[src/rtl/ps2_message_assembler_if.sv]
// PS/2 message assembler bus: key byte in, send ack in,
// assembled message and LCD echo out.
interface ps2_message_assembler_if;
  logic         key_valid;
  logic [7:0]   key_code;
  logic         send_done;
  logic [127:0] message_out;
  logic         message_ready;
  logic [4:0]   char_count;
  logic [7:0]   ascii_out;
  logic         ascii_valid;

  modport master (
    output key_valid, key_code, send_done,
    input  message_out, message_ready, char_count,
    input  ascii_out, ascii_valid
  );

  modport slave (
    input  key_valid, key_code, send_done,
    output message_out, message_ready, char_count,
    output ascii_out, ascii_valid
  );
endinterface

[src/rtl/ps2_message_assembler.sv]
// Collects PS/2 set-2 key presses into a 16-char
// ASCII message held until the link acknowledges it.
module ps2_message_assembler #(
  parameter bit SEND_ON_FULL = 1'b1
) (
  input logic clock,
  input logic reset,
  ps2_message_assembler_if.slave bus
);

  typedef enum logic {COLLECT, HOLD} state_t;

  state_t       state, state_n;
  logic         brk, brk_n;
  logic         ext, ext_n;
  logic [127:0] msg, msg_n;
  logic [4:0]   cnt, cnt_n;
  logic [7:0]   asc, asc_n;
  logic         av, av_n;

  logic [7:0]   chr;
  logic         is_bs;
  logic         is_ent;
  logic         live;
  logic [3:0]   idx;

  // scan byte to ASCII; chr==0 means not printable
  always_comb begin
    chr    = 8'd0;
    is_bs  = (bus.key_code == 8'h66);
    is_ent = (bus.key_code == 8'h5A);
    case (bus.key_code)
      8'h1C: chr = 8'd97;
      8'h32: chr = 8'd98;
      8'h21: chr = 8'd99;
      8'h23: chr = 8'd100;
      8'h24: chr = 8'd101;
      8'h2B: chr = 8'd102;
      8'h34: chr = 8'd103;
      8'h33: chr = 8'd104;
      8'h43: chr = 8'd105;
      8'h3B: chr = 8'd106;
      8'h42: chr = 8'd107;
      8'h4B: chr = 8'd108;
      8'h3A: chr = 8'd109;
      8'h31: chr = 8'd110;
      8'h44: chr = 8'd111;
      8'h4D: chr = 8'd112;
      8'h15: chr = 8'd113;
      8'h2D: chr = 8'd114;
      8'h1B: chr = 8'd115;
      8'h2C: chr = 8'd116;
      8'h3C: chr = 8'd117;
      8'h2A: chr = 8'd118;
      8'h1D: chr = 8'd119;
      8'h22: chr = 8'd120;
      8'h35: chr = 8'd121;
      8'h1A: chr = 8'd122;
      8'h29: chr = 8'd32;
      default: chr = 8'd0;
    endcase
  end

  // prefix tracking, buffer edits and state transitions
  always_comb begin
    state_n = state;
    brk_n   = brk;
    ext_n   = ext;
    msg_n   = msg;
    cnt_n   = cnt;
    asc_n   = asc;
    av_n    = 1'b0;
    live    = 1'b0;
    idx     = cnt[3:0];

    if (bus.key_valid) begin
      if (bus.key_code == 8'hF0) begin
        brk_n = 1'b1;
      end else if (bus.key_code == 8'hE0) begin
        ext_n = 1'b1;
      end else begin
        // byte after a prefix belongs to a release
        // or extended key and is swallowed
        live  = !(brk || ext);
        brk_n = 1'b0;
        ext_n = 1'b0;
      end
    end

    case (state)
      COLLECT: begin
        if (live) begin
          unique case (1'b1)
            (chr != 8'd0): begin
              if (!cnt[4]) begin
                msg_n[{~idx, 3'b000} +: 8] = chr;
                cnt_n = cnt + 5'd1;
                asc_n = chr;
                av_n  = 1'b1;
                if (SEND_ON_FULL && cnt == 5'd15)
                  state_n = HOLD;
              end
            end
            is_bs: begin
              if (cnt != 5'd0) begin
                idx = cnt[3:0] - 4'd1;
                msg_n[{~idx, 3'b000} +: 8] = 8'd0;
                cnt_n = cnt - 5'd1;
                asc_n = 8'd127;
                av_n  = 1'b1;
              end
            end
            is_ent: begin
              if (cnt != 5'd0)
                state_n = HOLD;
            end
            default: ;
          endcase
        end
      end
      HOLD: begin
        if (bus.send_done) begin
          msg_n   = 128'd0;
          cnt_n   = 5'd0;
          state_n = COLLECT;
        end
      end
      default: state_n = COLLECT;
    endcase
  end

  // state and datapath registers
  always_ff @(posedge clock) begin
    if (reset) begin
      state <= COLLECT;
      brk   <= 1'b0;
      ext   <= 1'b0;
      msg   <= 128'd0;
      cnt   <= 5'd0;
      asc   <= 8'd0;
      av    <= 1'b0;
    end else begin
      state <= state_n;
      brk   <= brk_n;
      ext   <= ext_n;
      msg   <= msg_n;
      cnt   <= cnt_n;
      asc   <= asc_n;
      av    <= av_n;
    end
  end

  assign bus.message_out   = msg;
  assign bus.message_ready = (state == HOLD);
  assign bus.char_count    = cnt;
  assign bus.ascii_out     = asc;
  assign bus.ascii_valid   = av;

endmodule

[src/flat_wrapper.sv]
// flat-port wrapper written by rule: the top's interface ports become plain ports
module ps2_message_assembler_flat 
#(
  parameter bit SEND_ON_FULL = 1'b1
)
  (clock, reset, bus_key_valid, bus_key_code, bus_send_done, bus_message_out, bus_message_ready, bus_char_count, bus_ascii_out, bus_ascii_valid);
  ps2_message_assembler_if bus_i ();
  input logic clock;
  input logic reset;
  input wire logic [$bits(bus_i.key_valid)-1:0] bus_key_valid;
  input wire logic [$bits(bus_i.key_code)-1:0] bus_key_code;
  input wire logic [$bits(bus_i.send_done)-1:0] bus_send_done;
  output wire logic [$bits(bus_i.message_out)-1:0] bus_message_out;
  output wire logic [$bits(bus_i.message_ready)-1:0] bus_message_ready;
  output wire logic [$bits(bus_i.char_count)-1:0] bus_char_count;
  output wire logic [$bits(bus_i.ascii_out)-1:0] bus_ascii_out;
  output wire logic [$bits(bus_i.ascii_valid)-1:0] bus_ascii_valid;
  assign bus_i.key_valid = bus_key_valid;
  assign bus_i.key_code = bus_key_code;
  assign bus_i.send_done = bus_send_done;
  assign bus_message_out = bus_i.message_out;
  assign bus_message_ready = bus_i.message_ready;
  assign bus_char_count = bus_i.char_count;
  assign bus_ascii_out = bus_i.ascii_out;
  assign bus_ascii_valid = bus_i.ascii_valid;
  ps2_message_assembler #(.SEND_ON_FULL(SEND_ON_FULL)) u_core (.clock(clock), .reset(reset), .bus(bus_i));
endmodule
[config.mk]
export PLATFORM = ihp-sg13g2
export DESIGN_NAME = ps2_message_assembler_flat
export DESIGN_NICKNAME = d
export VERILOG_FILES = /design/src/rtl/ps2_message_assembler_if.sv /design/src/rtl/ps2_message_assembler.sv /design/src/flat_wrapper.sv
export SDC_FILE = /design/constraint.sdc
export NUM_CORES = 1
export LEC_CHECK = 0
export BUFFER_PORTS_ARGS = -buffer_cell sg13g2_buf_2
export CAP_MARGIN = 20
export CORE_MARGIN = 25
export CORE_UTILIZATION = 57
export CTS_CLUSTER_DIAMETER = 150
export DETAILED_ROUTE_END_ITERATION = 12
export PLACE_DENSITY = 0.82
export SLEW_MARGIN = 5
export SYNTH_ARGS = -nofsm -noshare
export SYNTH_HDL_FRONTEND = slang
export SYNTH_SLANG_ARGS = --single-unit
[constraint.sdc]
create_clock -name clock -period 1.9 [get_ports clock]
set_input_delay 0.285 -clock clock [delete_from_list [all_inputs] [get_ports clock]]
set_output_delay 0.285 -clock clock [all_outputs]
set_load 0.05 [all_outputs]
## Word level (Yosys, flattened, before mapping)

Memory sizes are Yosys's and may differ from the RTL's.
Index checks and enable logic that the tools add are counted.

| word-level totals | value |
|---|---|
| output and inout port bits | 143 |
| input port bits | 12 |
| logic and storage cells | 80 |
| memory bits (read-only) | 896 |
| bits in registers | 145 |
| memories | 1 |

Memory list:

| name | words | bits a word | rd ports | clocked after Yosys merged registers in | wr ports | line | text |
|---|---|---|---|---|---|---|---|
| (no name shown) | 128 | 7 | 1 | 0 | 0 | ps2_message_assembler.sv:32 | `case (bus.key_code)` |

| cells by class | value |
|---|---|
| mux-type cells | 33 |
| $add $sub $neg | 5 |
| shift-type cells | 4 |
| reduce and logical (&&, ||, !) cells | 11 |
| bitwise operators | 5 |
| equality and inequality tests | 13 |

Operators with widths:

| cell | count |
|---|---|
| 2-to-1 mux 128 bit | 4 |
| one-hot mux 128 bit (2 select lines) | 2 |
| bitwise mux 128 bit | 2 |
| variable shift 8 x 9 -> 128 bit (first input constant) | 2 |
| variable part select 8 x 9 -> 128 bit | 1 |
| variable part select 8 x 9 -> 128 bit (first input constant) | 1 |
| 2-to-1 mux 8 bit | 3 |
| 2-to-1 mux 5 bit | 4 |
| one-hot mux 5 bit (2 select lines) | 2 |
| negator 7 -> 9 bit | 2 |
| equality test 8 x 7 -> 1 bit (second input constant) | 2 |
| equality test 8 bit (second input constant) | 2 |
| one-hot mux 8 bit (2 select lines) | 1 |
| 2-to-1 mux 1 bit | 12 |
| AND reduction 5 bit | 2 |
| NOT 4 bit | 2 |
| nonzero test 8 bit | 1 |
| != test 2 bit (second input constant) | 3 |
| != test 3 bit (second input constant) | 2 |
| one-hot mux 1 bit (2 select lines) | 3 |
| adder 5 x 1 -> 5 bit (second input constant) | 1 |
| equality test 5 x 4 -> 1 bit (second input constant) | 1 |
| nonzero test 5 bit | 1 |
| subtractor 5 x 1 -> 5 bit (second input constant) | 1 |
| other kinds (10) | 14 |

## Logic depth before layout (Yosys ltp)

Gate-level depths: netlist of the first run.

| depth | value |
|---|---|
| depth in word-level cells | 9 |
| mapped depth | 12 |
| gate-level depth less buffers | 7 |

## Worst setup path after synthesis of the first run

OpenSTA, ideal clock, no wires.

| timing path | value |
|---|---|
| kind | input port to flip-flop |
| from | in bus_key_code[1] |
| to | reg u_core.msg[126] (netlist: u_core.bus.message_out[126]) |
| library setup time | 0.122 ns |
| setup slack | 0.198 ns |
| path buffers | 5 |
| required time | 1.778 ns |
| data arrival time | 1.580 ns |
| stages | 12 |
| path through | buf_4 -> nand2b_1 -> a21o_1 -> a221oi_1 -> or4_1 -> buf_2 -> nand3_1 -> buf_4 -> buf_8 -> nor3_2 -> buf_8 -> mux2_1 |

| on the way | value |
|---|---|
| cells in the longest elaborated chain, start to end | 8 |
| elaborated cells on any way between the ends | 20 |
| classes of those cells | eq/ne (7); shift (1); mux (9); reduce/logical (2); memory (1) |

RTL lines:

| item | line | text |
|---|---|---|
| start, declared | flat_wrapper.sv:11 | `input wire logic [$bits(bus_i.key_code)-1:0] bus_key_code;` |
| memory read (128 x 7 bit) | n/a |  |
| 2-to-1 mux 8 bit | ps2_message_assembler.sv:32 |  |
| variable part select 8 x 9 -> 128 bit | ps2_message_assembler.sv:96 | `msg_n[{~idx, 3'b000} +: 8] = chr;` |
| bitwise mux 128 bit | ps2_message_assembler.sv:96 |  |
| 2-to-1 mux 128 bit | ps2_message_assembler.sv:95 | `if (!cnt[4]) begin` |
| one-hot mux 128 bit (2 select lines) | ps2_message_assembler.sv:93 | `unique case (1'b1)` |
| 2-to-1 mux 128 bit | ps2_message_assembler.sv:92 | `if (live) begin` |
| one-hot mux 128 bit (2 select lines) | ps2_message_assembler.sv:90 | `case (state)` |
| end signal, assigned | ps2_message_assembler.sv:146 | `msg <= msg_n;` |
| end, declared | ps2_message_assembler.sv:16 | `logic [127:0] msg, msg_n;` |

Several ways; a longest one is shown, not always the timed one. The select of a mux whose other input is x is not followed.
A chain may end at the register's enable or synchronous reset.

## Final worst setup path of the first run

| timing path | value |
|---|---|
| from | reg u_core.cnt[1] (netlist: u_core.bus.char_count[1]) |
| to | reg u_core.msg[33] (netlist: u_core.bus.message_out[33]) |

| on the way | value |
|---|---|
| cells in the longest elaborated chain, start to end | 9 |
| elaborated cells on any way between the ends | 19 |
| classes of those cells | add/sub (3); eq/ne (1); shift (4); mux (7); bitwise (2); reduce/logical (2) |

RTL lines:

| item | line | text |
|---|---|---|
| start, declared | ps2_message_assembler.sv:17 | `logic [4:0] cnt, cnt_n;` |
| start signal, assigned | ps2_message_assembler.sv:147 | `cnt <= cnt_n;` |
| subtractor 4 x 1 -> 4 bit | ps2_message_assembler.sv:106 | `idx = cnt[3:0] - 4'd1;` |
| NOT 4 bit | ps2_message_assembler.sv:107 | `msg_n[{~idx, 3'b000} +: 8] = 8'd0;` |
| negator 7 -> 9 bit | ps2_message_assembler.sv:107 |  |
| variable part select 8 x 9 -> 128 bit or variable shift 8 x 9 -> 128 bit (tied branches) | ps2_message_assembler.sv:107 |  |
| bitwise mux 128 bit | ps2_message_assembler.sv:107 |  |
| 2-to-1 mux 128 bit | ps2_message_assembler.sv:105 | `if (cnt != 5'd0) begin` |
| one-hot mux 128 bit (2 select lines) | ps2_message_assembler.sv:93 |  |
| 2-to-1 mux 128 bit | ps2_message_assembler.sv:92 |  |
| one-hot mux 128 bit (2 select lines) | ps2_message_assembler.sv:90 |  |

Several ways; a longest one is shown, not always the timed one. The select of a mux whose other input is x is not followed.

==> results.txt, run 1 <==
Status: complete, but fails checks
Failing checks: max-fanout violations
Largest net degree at the start of global routing: 17
Clock sinks: 128
ANT cells: 0
CTS buffer count: 49
Worst-path clk slew: 0.02 ns
Filler Cells Inserted: 1031
Most common cell after layout, fill and taps aside: buf_2
Slew @ Worst Pin: 0.423 ns
I/O Buffers: 137
Worst setup SP type: flip-flop
Max_slew headroom: 83.1%
Final number of setup-violating endpoints: 0
Most frequent cells in the layout: buf_2, dfrbpq_1, tiehi
Remaining Overflow, GRT: 0
Final hold vios: 0
TritonRoute pass-1 iters: 4
Setup Buffers After CTS: 0
Antenna-violating nets left: 0
Row cnt: 40
Post-synth top flop: dfrbpq_1
Longest Clk Path Bufs: 3
RSZ-0062 raised after global routing: false
DRC viols: 0
Pwr/cell area: 430 nW/um^2
Fin Setup TNS: 0 ns
Ys Warns: 1
Post-synthesis instance total: 835
Most common cell on crit path: nor2_1
Max incr delay on CP: 0.24 ns
Post-CTS sizing: 0
Worst Path Class, Setup: reg2reg
CP Cell Sequence: buf_1 > inv_1 > nor2_1 > nand2_1 > nor2_1 > nand2b_1 > nor2_1 > mux2_1
DRT iter0 DRCs: 441
Max Cap Violations: 0
Vias/cell: 5.67
Routed WL per cell: 27.5 um
TritonCTS clock tree: done
Worst skew pair latency: 0.38 ns
Syn_area_per_cell: 16.3 sq um
Via count: 6668
CP Data Required Time: 2.14 ns
First-pass GRT wire length: 49100 um
Clock root buffer: buf_8
Crit path max fanout: 7
FF+latch count, synth: 128
CTS Hold Bufs: 0
Fin nets: 1189
Vias in the first global route: 6905
GRT Total Usage: 10.3%
I/O Pins: 155
Pleak: 482 nW
Initial antenna violation count: 0
VDD IR max: 0.0160 V
Well Taps: 0
Share of cells above drive strength 1: 19.6%
Crit end category: flip-flop
Die extent in y: 205 um
Die Span X: 205 um
Fmax: 582 MHz
Gp weighted congestion: 0.539
Multi-input gate area: 6300 sq um
Mapped Area: 13600 sq um
Die ar.: 41900 sq um
Area growth syn-to-layout: 28.3%
Distinct cells, synth: 35
Register area: 6270 sq um
Max-fanout violation count: 1
Minimum clock period: 1.72 ns
Detailed Route WL: 32400 um
H-tree lvl count: 5
Crit-path slowest cell: dfrbpq_1
Sequential share of the synthesized area: 46.0%
Core Area: 23300 sq um
Final Util: 75.1%
WP data arrival: 1.96 ns
Starting density of the core: 58.5%
Worst Hold Class: in2reg
Max-slew violations: 0
HPWL after DPL: 25300 um
Clock Skew: 0.0303 ns
Period utilisation layout: 90.5%
final cells by class:
type,count,area share [%]
clock buffer,49,8.60
inverter,22,0.695
multi-input combinational,586,36.0
sequential,128,35.8
tie,145,6.02
timing repair buffer,245,12.8
flip-flops by register name (all words and copies together) (netlist names):
register	flops
u_core.brk	1
u_core.ext	1
u_core.bus.message_out	112
u_core.bus.message_ready	1
u_core.bus.ascii_out	7
u_core.bus.ascii_valid	1
u_core.bus.char_count	5
kinds of logic after synthesis:
family | Yosys count | synth area share (%)
xor+xnor | 2 | 0.213
other cells | 2 | 0.106
compound gates | 79 | 6.01
simple gates | 398 | 25.7
flops | 128 | 46.0
buf+inv | 119 | 7.73
mux | 107 | 14.2
report_power, final:
group | internal [mW] | total [mW] | switching, mW
combinational | 0.0957 | 0.369 | 0.273
sequential | 3.67 | 3.67 | 0.00553
clock | 2.49 | 3.49 | 0.995
total | 6.26 | 7.53 | 1.27
worst paths after layout:
kind / cells after the start / startpoint / slack, ns / to
worst max register to register: 8 / u_core.bus.char_count[1] / 0.18 / u_core.bus.message_out[33]
worst min register to register: 2 / u_core.ext / 0.29 / u_core.ext
worst min-delay path: 3 / bus_key_valid / 0.15 / u_core.ext
worst max-delay path: 8 / u_core.bus.char_count[1] / 0.18 / u_core.bus.message_out[33]
cell usage after synthesis (8+ instances only):
cell type | number | area share (%)
a21oi_1 | 30 | 2.0
a221oi_1 | 10 | 1.1
a22oi_1 | 9 | 0.72
and2_1 | 8 | 0.53
buf_1 | 61 | 3.2
buf_2 | 21 | 1.4
buf_8 | 9 | 1.6
dfrbpq_1 | 128 | 46
inv_1 | 21 | 0.84
mux2_1 | 107 | 14
nand2_1 | 32 | 1.7
nand2b_1 | 18 | 1.2
nand3_1 | 32 | 2.1
nand4_1 | 8 | 0.64
nor2_1 | 115 | 6.1
nor2b_1 | 121 | 8.0
nor3_1 | 22 | 1.5
nor3_2 | 8 | 0.96
nor4_1 | 17 | 1.4
o21ai_1 | 22 | 1.5
routing by layer:
metal   GRT usage, %  vias up  wire length, um
Metal1             -     3433                -
Metal4         0.241        4             1230
Metal3          16.5      204            14300
Metal2          25.4     3027            16800
Metal5             0        -               36
stage by stage:
stage | worst slack [ns] | cells | instance area [sq um] | total power [mW] | hold WS, ns
floorplan | 0.198 | 978 | 14700 | 3.96 | 0.262
global placement | 0.0412 | 1126 | 16000 | 4.05 | 0.274
detailed placement | -0.000631 | 1126 | 16000 | 4.05 | 0.285
CTS | 0.266 | 1175 | 17500 | 7.54 | 0.134
global route | 0.0524 | 1175 | 17500 | 7.75 | 0.148
finish | 0.181 | 1175 | 17500 | 7.53 | 0.151
worst max-delay path, delay by kind of cell, from the launching register on:
family / cells / cell delay [ns]
flip-flops: 1 / 0.24
AND/OR/NAND/NOR: 5 / 0.91
buffers and inverters: 2 / 0.32
multiplexers: 1 / 0.12
Note: power is estimated with default switching activity, not from simulation.
==> run 2, diff against run 1 <==
--- a/config.mk
+++ b/config.mk
@@ -7,9 +7,10 @@
 export LEC_CHECK = 0
 export BUFFER_PORTS_ARGS = -buffer_cell sg13g2_buf_2
 export CAP_MARGIN = 20
+export CORE_ASPECT_RATIO = 0.5
 export CORE_MARGIN = 25
 export CORE_UTILIZATION = 57
-export CTS_CLUSTER_DIAMETER = 150
+export CTS_CLUSTER_DIAMETER = 60
 export DETAILED_ROUTE_END_ITERATION = 12
 export PLACE_DENSITY = 0.82
 export SLEW_MARGIN = 5
==> run 2 against run 1 <==
  * The flow still finishes with violations (max-fanout violations)
  * Fmax rose by 2.9%
  * Sequential cell count is the same
  * Via count grew 1.8%
  * First-iteration DRC count shrank 7.7%
  * Critical endpoint is now u_core.bus.message_out[100]
  * Critical path type unchanged
  * Largest power group unchanged
==> results.txt, run 2 (synthesized netlist as in run 1, its figures left out) <==
CTS Hold Bufs: 0
ANT cells: 0
DRT iter0 DRCs: 407
Clock sinks: 128
Gp weighted congestion: 0.539
Max-fanout violation count: 1
Fin nets: 1181
Starting density of the core: 59.1%
Well Taps: 0
Pwr/cell area: 433 nW/um^2
Routed WL per cell: 28.7 um
Share of cells above drive strength 1: 19.9%
Reg-to-reg slack, setup: 0.23 ns
Final hold vios: 0
TritonRoute pass-1 iters: 4
I/O Buffers: 137
Setup Buffers After CTS: 0
Minimum clock period: 1.67 ns
Origin of the critical flop-to-flop path: u_core.bus.char_count[1]
VDD IR max: 0.0110 V
Hold wc startpoint: reset
Initial antenna violation count: 0
CTS buffer count: 49
Via count: 6788
Final Util: 75.6%
HPWL after DPL: 25900 um
Max-slew violations: 0
Pleak: 479 nW
Status: complete, but fails checks
Max Cap Violations: 0
DRC viols: 0
WP data arrival: 1.91 ns
Worst Hold Path Cells: 2
Period utilisation layout: 87.9%
Most common cell after layout, fill and taps aside: buf_2
Post-CTS sizing: 0
R2r endpoint: u_core.bus.message_out[100]
Die Span X: 269 um
Vias/cell: 5.82
Clock root buffer: buf_8
Longest Clk Path Bufs: 3
Core Area: 23100 sq um
First-pass GRT wire length: 50500 um
Worst-path clk slew: 0.02 ns
Remaining Overflow, GRT: 0
Fin Setup TNS: 0 ns
Power after layout: 7.54 mW
GRT Total Usage: 10.1%
H-tree lvl count: 5
Most frequent cells in the layout: buf_2, dfrbpq_1, tiehi
Die ar.: 42800 sq um
Clock Skew: 0.0117 ns
Crit end category: flip-flop
R2R depth: 8
Worst Hold Class: in2reg
Crit path max fanout: 7
Largest net degree at the start of global routing: 17
Worst skew pair latency: 0.37 ns
Slew @ Worst Pin: 0.559 ns
RSZ-0062 raised after global routing: false
Worst setup SP type: flip-flop
Die extent in y: 159 um
Area growth syn-to-layout: 27.8%
Max_slew headroom: 77.7%
Fmax: 599 MHz
Min Hold Slack: 0.116 ns
I/O Pins: 155
TritonCTS clock tree: done
Detailed Route WL: 33500 um
Failing checks: max-fanout violations
Antenna-violating nets left: 0
Max FFs per register: 112
Final number of setup-violating endpoints: 0
CP Data Required Time: 2.14 ns
Worst Path Class, Setup: reg2reg
Vias in the first global route: 6918
Worst Hold Endpoint: u_core.bus.char_count[0]
Row cnt: 28
run 2: cell types whose count changed in the layout (fill, tap and decap cells not counted), sizes merged:
cell / previous run / this run
buf: 294 / 286
run 2: how the worst max path moves through the flow:
stage	cells past startpoint	start	to	slack [ns]
5_1_grt	8	u_core.bus.char_count[1]	u_core.bus.message_out[100]	0.14
2_1_floorplan	12	bus_key_code[1]	u_core.bus.message_out[126]	0.20
4_1_cts	12	bus_key_code[2]	u_core.bus.message_out[67]	0.29
6_report	8	u_core.bus.char_count[1]	u_core.bus.message_out[100]	0.23
3_3_place_gp	12	bus_key_code[2]	u_core.bus.message_out[69]	0.03
3_5_place_dp	12	bus_key_code[2]	u_core.bus.message_out[67]	-0.06
run 2: through the flow:
step           std cells  setup WS (ns)  area [sq um]
6_report            1167          0.229         17400
2_1_floorplan        978          0.198         14700
4_1_cts             1167          0.292         17400
3_5_place_dp        1118        -0.0590         15900
5_1_grt             1167          0.136         17400
3_3_place_gp        1118         0.0269         15900
run 2: worst max-delay path, stage by stage, from the launching register on:
cell	delay [ns]
dfrbpq_1	0.23
buf_2	0.15
inv_1	0.12
nor2_1	0.18
nand2_1	0.22
nor2_1	0.14
nand2_1	0.26
nor2_1	0.13
mux2_1	0.13
run 2: where the power goes:
part / internal, mW / switching [mW]
combinational: 0.0934 / 0.274
clock: 2.49 / 1.01
sequential: 3.67 / 0.00515
total: 6.25 / 1.29
run 2: cell type report:
class                      instances  area (sq um)
multi-input combinational        586          6300
sequential                       128          6270
fill                             978          5640
timing repair buffer             237          2180
clock buffer                      49          1500
tie                              145          1050
inverter                          22           122
run 2: per-layer routing:
metal   wire length (um)  share of wire (%)  vias to the layer above  GRT usage (%)
Metal1                 -                  -                     3411              -
Metal2             17600                 53                     3119           25.3
Metal3             14500                 43                      252           15.8
Metal4              1270                3.8                        6          0.140
Metal5               133               0.40                        -          0.151
==> run 3, diff against run 2 <==
--- a/config.mk
+++ b/config.mk
@@ -7,7 +7,7 @@
 export LEC_CHECK = 0
 export BUFFER_PORTS_ARGS = -buffer_cell sg13g2_buf_2
 export CAP_MARGIN = 20
-export CORE_ASPECT_RATIO = 0.5
+export CORE_ASPECT_RATIO = 1.2
 export CORE_MARGIN = 25
 export CORE_UTILIZATION = 57
 export CTS_CLUSTER_DIAMETER = 60
==> run 3 against run 2 <==
  * The run still ends with max-fanout violations unresolved
  * Die area shrank 2.0%
  * Total power shrank 0.17%
  * Routed wire length shrank 4.4%
  * Worst setup slack lost 0.061 ns
  * Utilization shrank 1.2 points
  * Sequential share of layout area grew 0.064 points
  * Clock power is essentially flat
  * Critical path depth grew 1
==> results.txt, run 3 (synthesized netlist as in run 1, its figures left out) <==
Status: complete, but fails checks
Failing checks: max-fanout violations
Die extent in y: 219 um
Origin of the critical flop-to-flop path: u_core.bus.char_count[2]
Seq pwr share: 48.7%
Largest net degree at the start of global routing: 17
Remaining Overflow, GRT: 0
Metal4 wire len: 1490 um
Sw power: 1.28 mW
WL Metal3: 13700 um
Fin nets: 1181
Clock root buffer: buf_8
CTS Hold Bufs: 0
Final hold vios: 0
Multi-input gate area: 6300 sq um
VDD IR max: 0.00561 V
CTS buffer count: 49
Clk pwr share: 46.4%
Crit path max fanout: 8
Setup Buffers After CTS: 0
Reg-to-reg slack, setup: 0.17 ns
Period utilisation layout: 91.1%
H-tree lvl count: 5
Pint: 6.25 mW
Worst Path Class, Setup: reg2reg
Row cnt: 44
Worst Hold Path Cells: 3
Routed WL per cell: 27.5 um
HPWL after DPL: 24800 um
I/O Pins: 155
First-pass GRT wire length: 47900 um
Net Sw Frac: 17.0%
Placed Area: 15900 sq um
Crit-path slowest cell: dfrbpq_1
Worst-path clk slew: 0.03 ns
Antenna-violating nets left: 0
Minimum clock period: 1.73 ns
DRT iter0 DRCs: 527
Metal2 WL: 16800 um
Fin Setup TNS: 0 ns
Final number of setup-violating endpoints: 0
Fmax: 578 MHz
Detailed Route WL: 32000 um
Worst Hold Class: in2reg
Final Util: 74.4%
Max-slew violations: 0
Pwr/cell area: 433 nW/um^2
Via count: 6737
Clock Skew: 0.0142 ns
Register area: 6270 sq um
Crit path launch: u_core.bus.char_count[2]
DP Worst Slack: 0.0244 ns
Max Cap Violations: 0
Crit end category: flip-flop
Max FFs per register: 112
TritonRoute pass-1 iters: 5
Area growth syn-to-layout: 27.5%
Well Taps: 0
I/O Buffers: 137
Gp weighted congestion: 0.532
Longest Clk Path Bufs: 3
CP Data Required Time: 2.14 ns
DRC viols: 0
R2R depth: 9
Filler Cells Inserted: 1001
Most common cell after layout, fill and taps aside: buf_2
Max_slew headroom: 80.7%
Max incr delay on CP: 0.25 ns
Most frequent cells in the layout: buf_2, dfrbpq_1, tiehi
Worst skew pair latency: 0.37 ns
Slack of the critical path: 0.169 ns
Clock sinks: 128
TritonCTS clock tree: done
RSZ-0062 raised after global routing: false
Logic pwr share: 4.8%
Final non-filler cell area: 17400 sq um
Die ar.: 42000 sq um
Vias in the first global route: 6741
R2r endpoint: u_core.bus.message_out[19]
Core Area: 23400 sq um
Post-CTS sizing: 0
Starting density of the core: 58.3%
CP Cell Sequence: nor2_1 > nand3_1 > o21ai_1 > nand2b_1 > nand3_1 > buf_2 > nor3_1 > buf_2 > mux2_1
Vias/cell: 5.77
Max-fanout violation count: 1
Share of cells above drive strength 1: 19.4%
Pleak: 500 nW
Die Span X: 191 um
GRT Total Usage: 10.1%
Initial antenna violation count: 0
Critical path endpoint: u_core.bus.message_out[19]
Slew @ Worst Pin: 0.485 ns
Worst setup SP type: flip-flop
WP data arrival: 1.97 ns
ANT cells: 0
==> run 3: cell types whose count changed in the layout (fill, tap and decap cells not counted) <==
cell   delta
buf_2     -4
buf_4     -1
buf_8     -1
buf_1     +6
==> run 3: how the worst min path moves through the flow <==
stage                        from  slack [ns]                  endpoint
floorplan              u_core.ext        0.26                u_core.ext
global placement       u_core.ext        0.28                u_core.ext
detailed placement     u_core.ext        0.28                u_core.ext
CTS                 bus_send_done        0.11  u_core.bus.message_ready
global route        bus_send_done        0.12  u_core.bus.message_ready
finish              bus_send_done        0.13  u_core.bus.message_ready
==> run 3: layout make-up <==
type	count	area share [%]
multi-input combinational	586	36.2
sequential	128	36.0
timing repair buffer	237	12.3
clock buffer	49	8.65
tie	145	6.05
inverter	22	0.699
==> run 3: power by group through the flow <==
stage / logic (mW) / registers (mW) / clock network, mW
2_1_floorplan: 0.245 / 3.71 / 0
3_5_place_dp: 0.350 / 3.70 / 0
6_report: 0.363 / 3.67 / 3.50
4_1_cts: 0.351 / 3.67 / 3.51
3_3_place_gp: 0.346 / 3.70 / 0
5_1_grt: 0.397 / 3.67 / 3.64
==> run 3: metal layers <==
metal	up-vias	part of all wire, %	GRT usage, %
Metal1	3411	-	-
Metal2	3048	53	26.2
Metal5	-	0.21	0
Metal3	264	43	15.2
Metal4	14	4.6	0.212
==> run 3: critical path, delay by kind of cell, from the launching register on <==
| family | cells | cell delay [ns] |
|---|---|---|
| AND/OR/NAND/NOR | 5 | 0.76 |
| multiplexers | 1 | 0.17 |
| AO/OA/AOI/OAI | 1 | 0.13 |
| buffers and inverters | 2 | 0.30 |
| flip-flops | 1 | 0.25 |
==> run 3: per-stage QoR <==
| step | cells | total power, mW | hold WS [ns] |
|---|---|---|---|
| 5_1_grt | 1167 | 7.71 | 0.116 |
| 4_1_cts | 1167 | 7.53 | 0.112 |
| 2_1_floorplan | 978 | 3.96 | 0.262 |
| 3_3_place_gp | 1118 | 4.04 | 0.276 |
| 6_report | 1167 | 7.53 | 0.132 |
| 3_5_place_dp | 1118 | 4.05 | 0.280 |
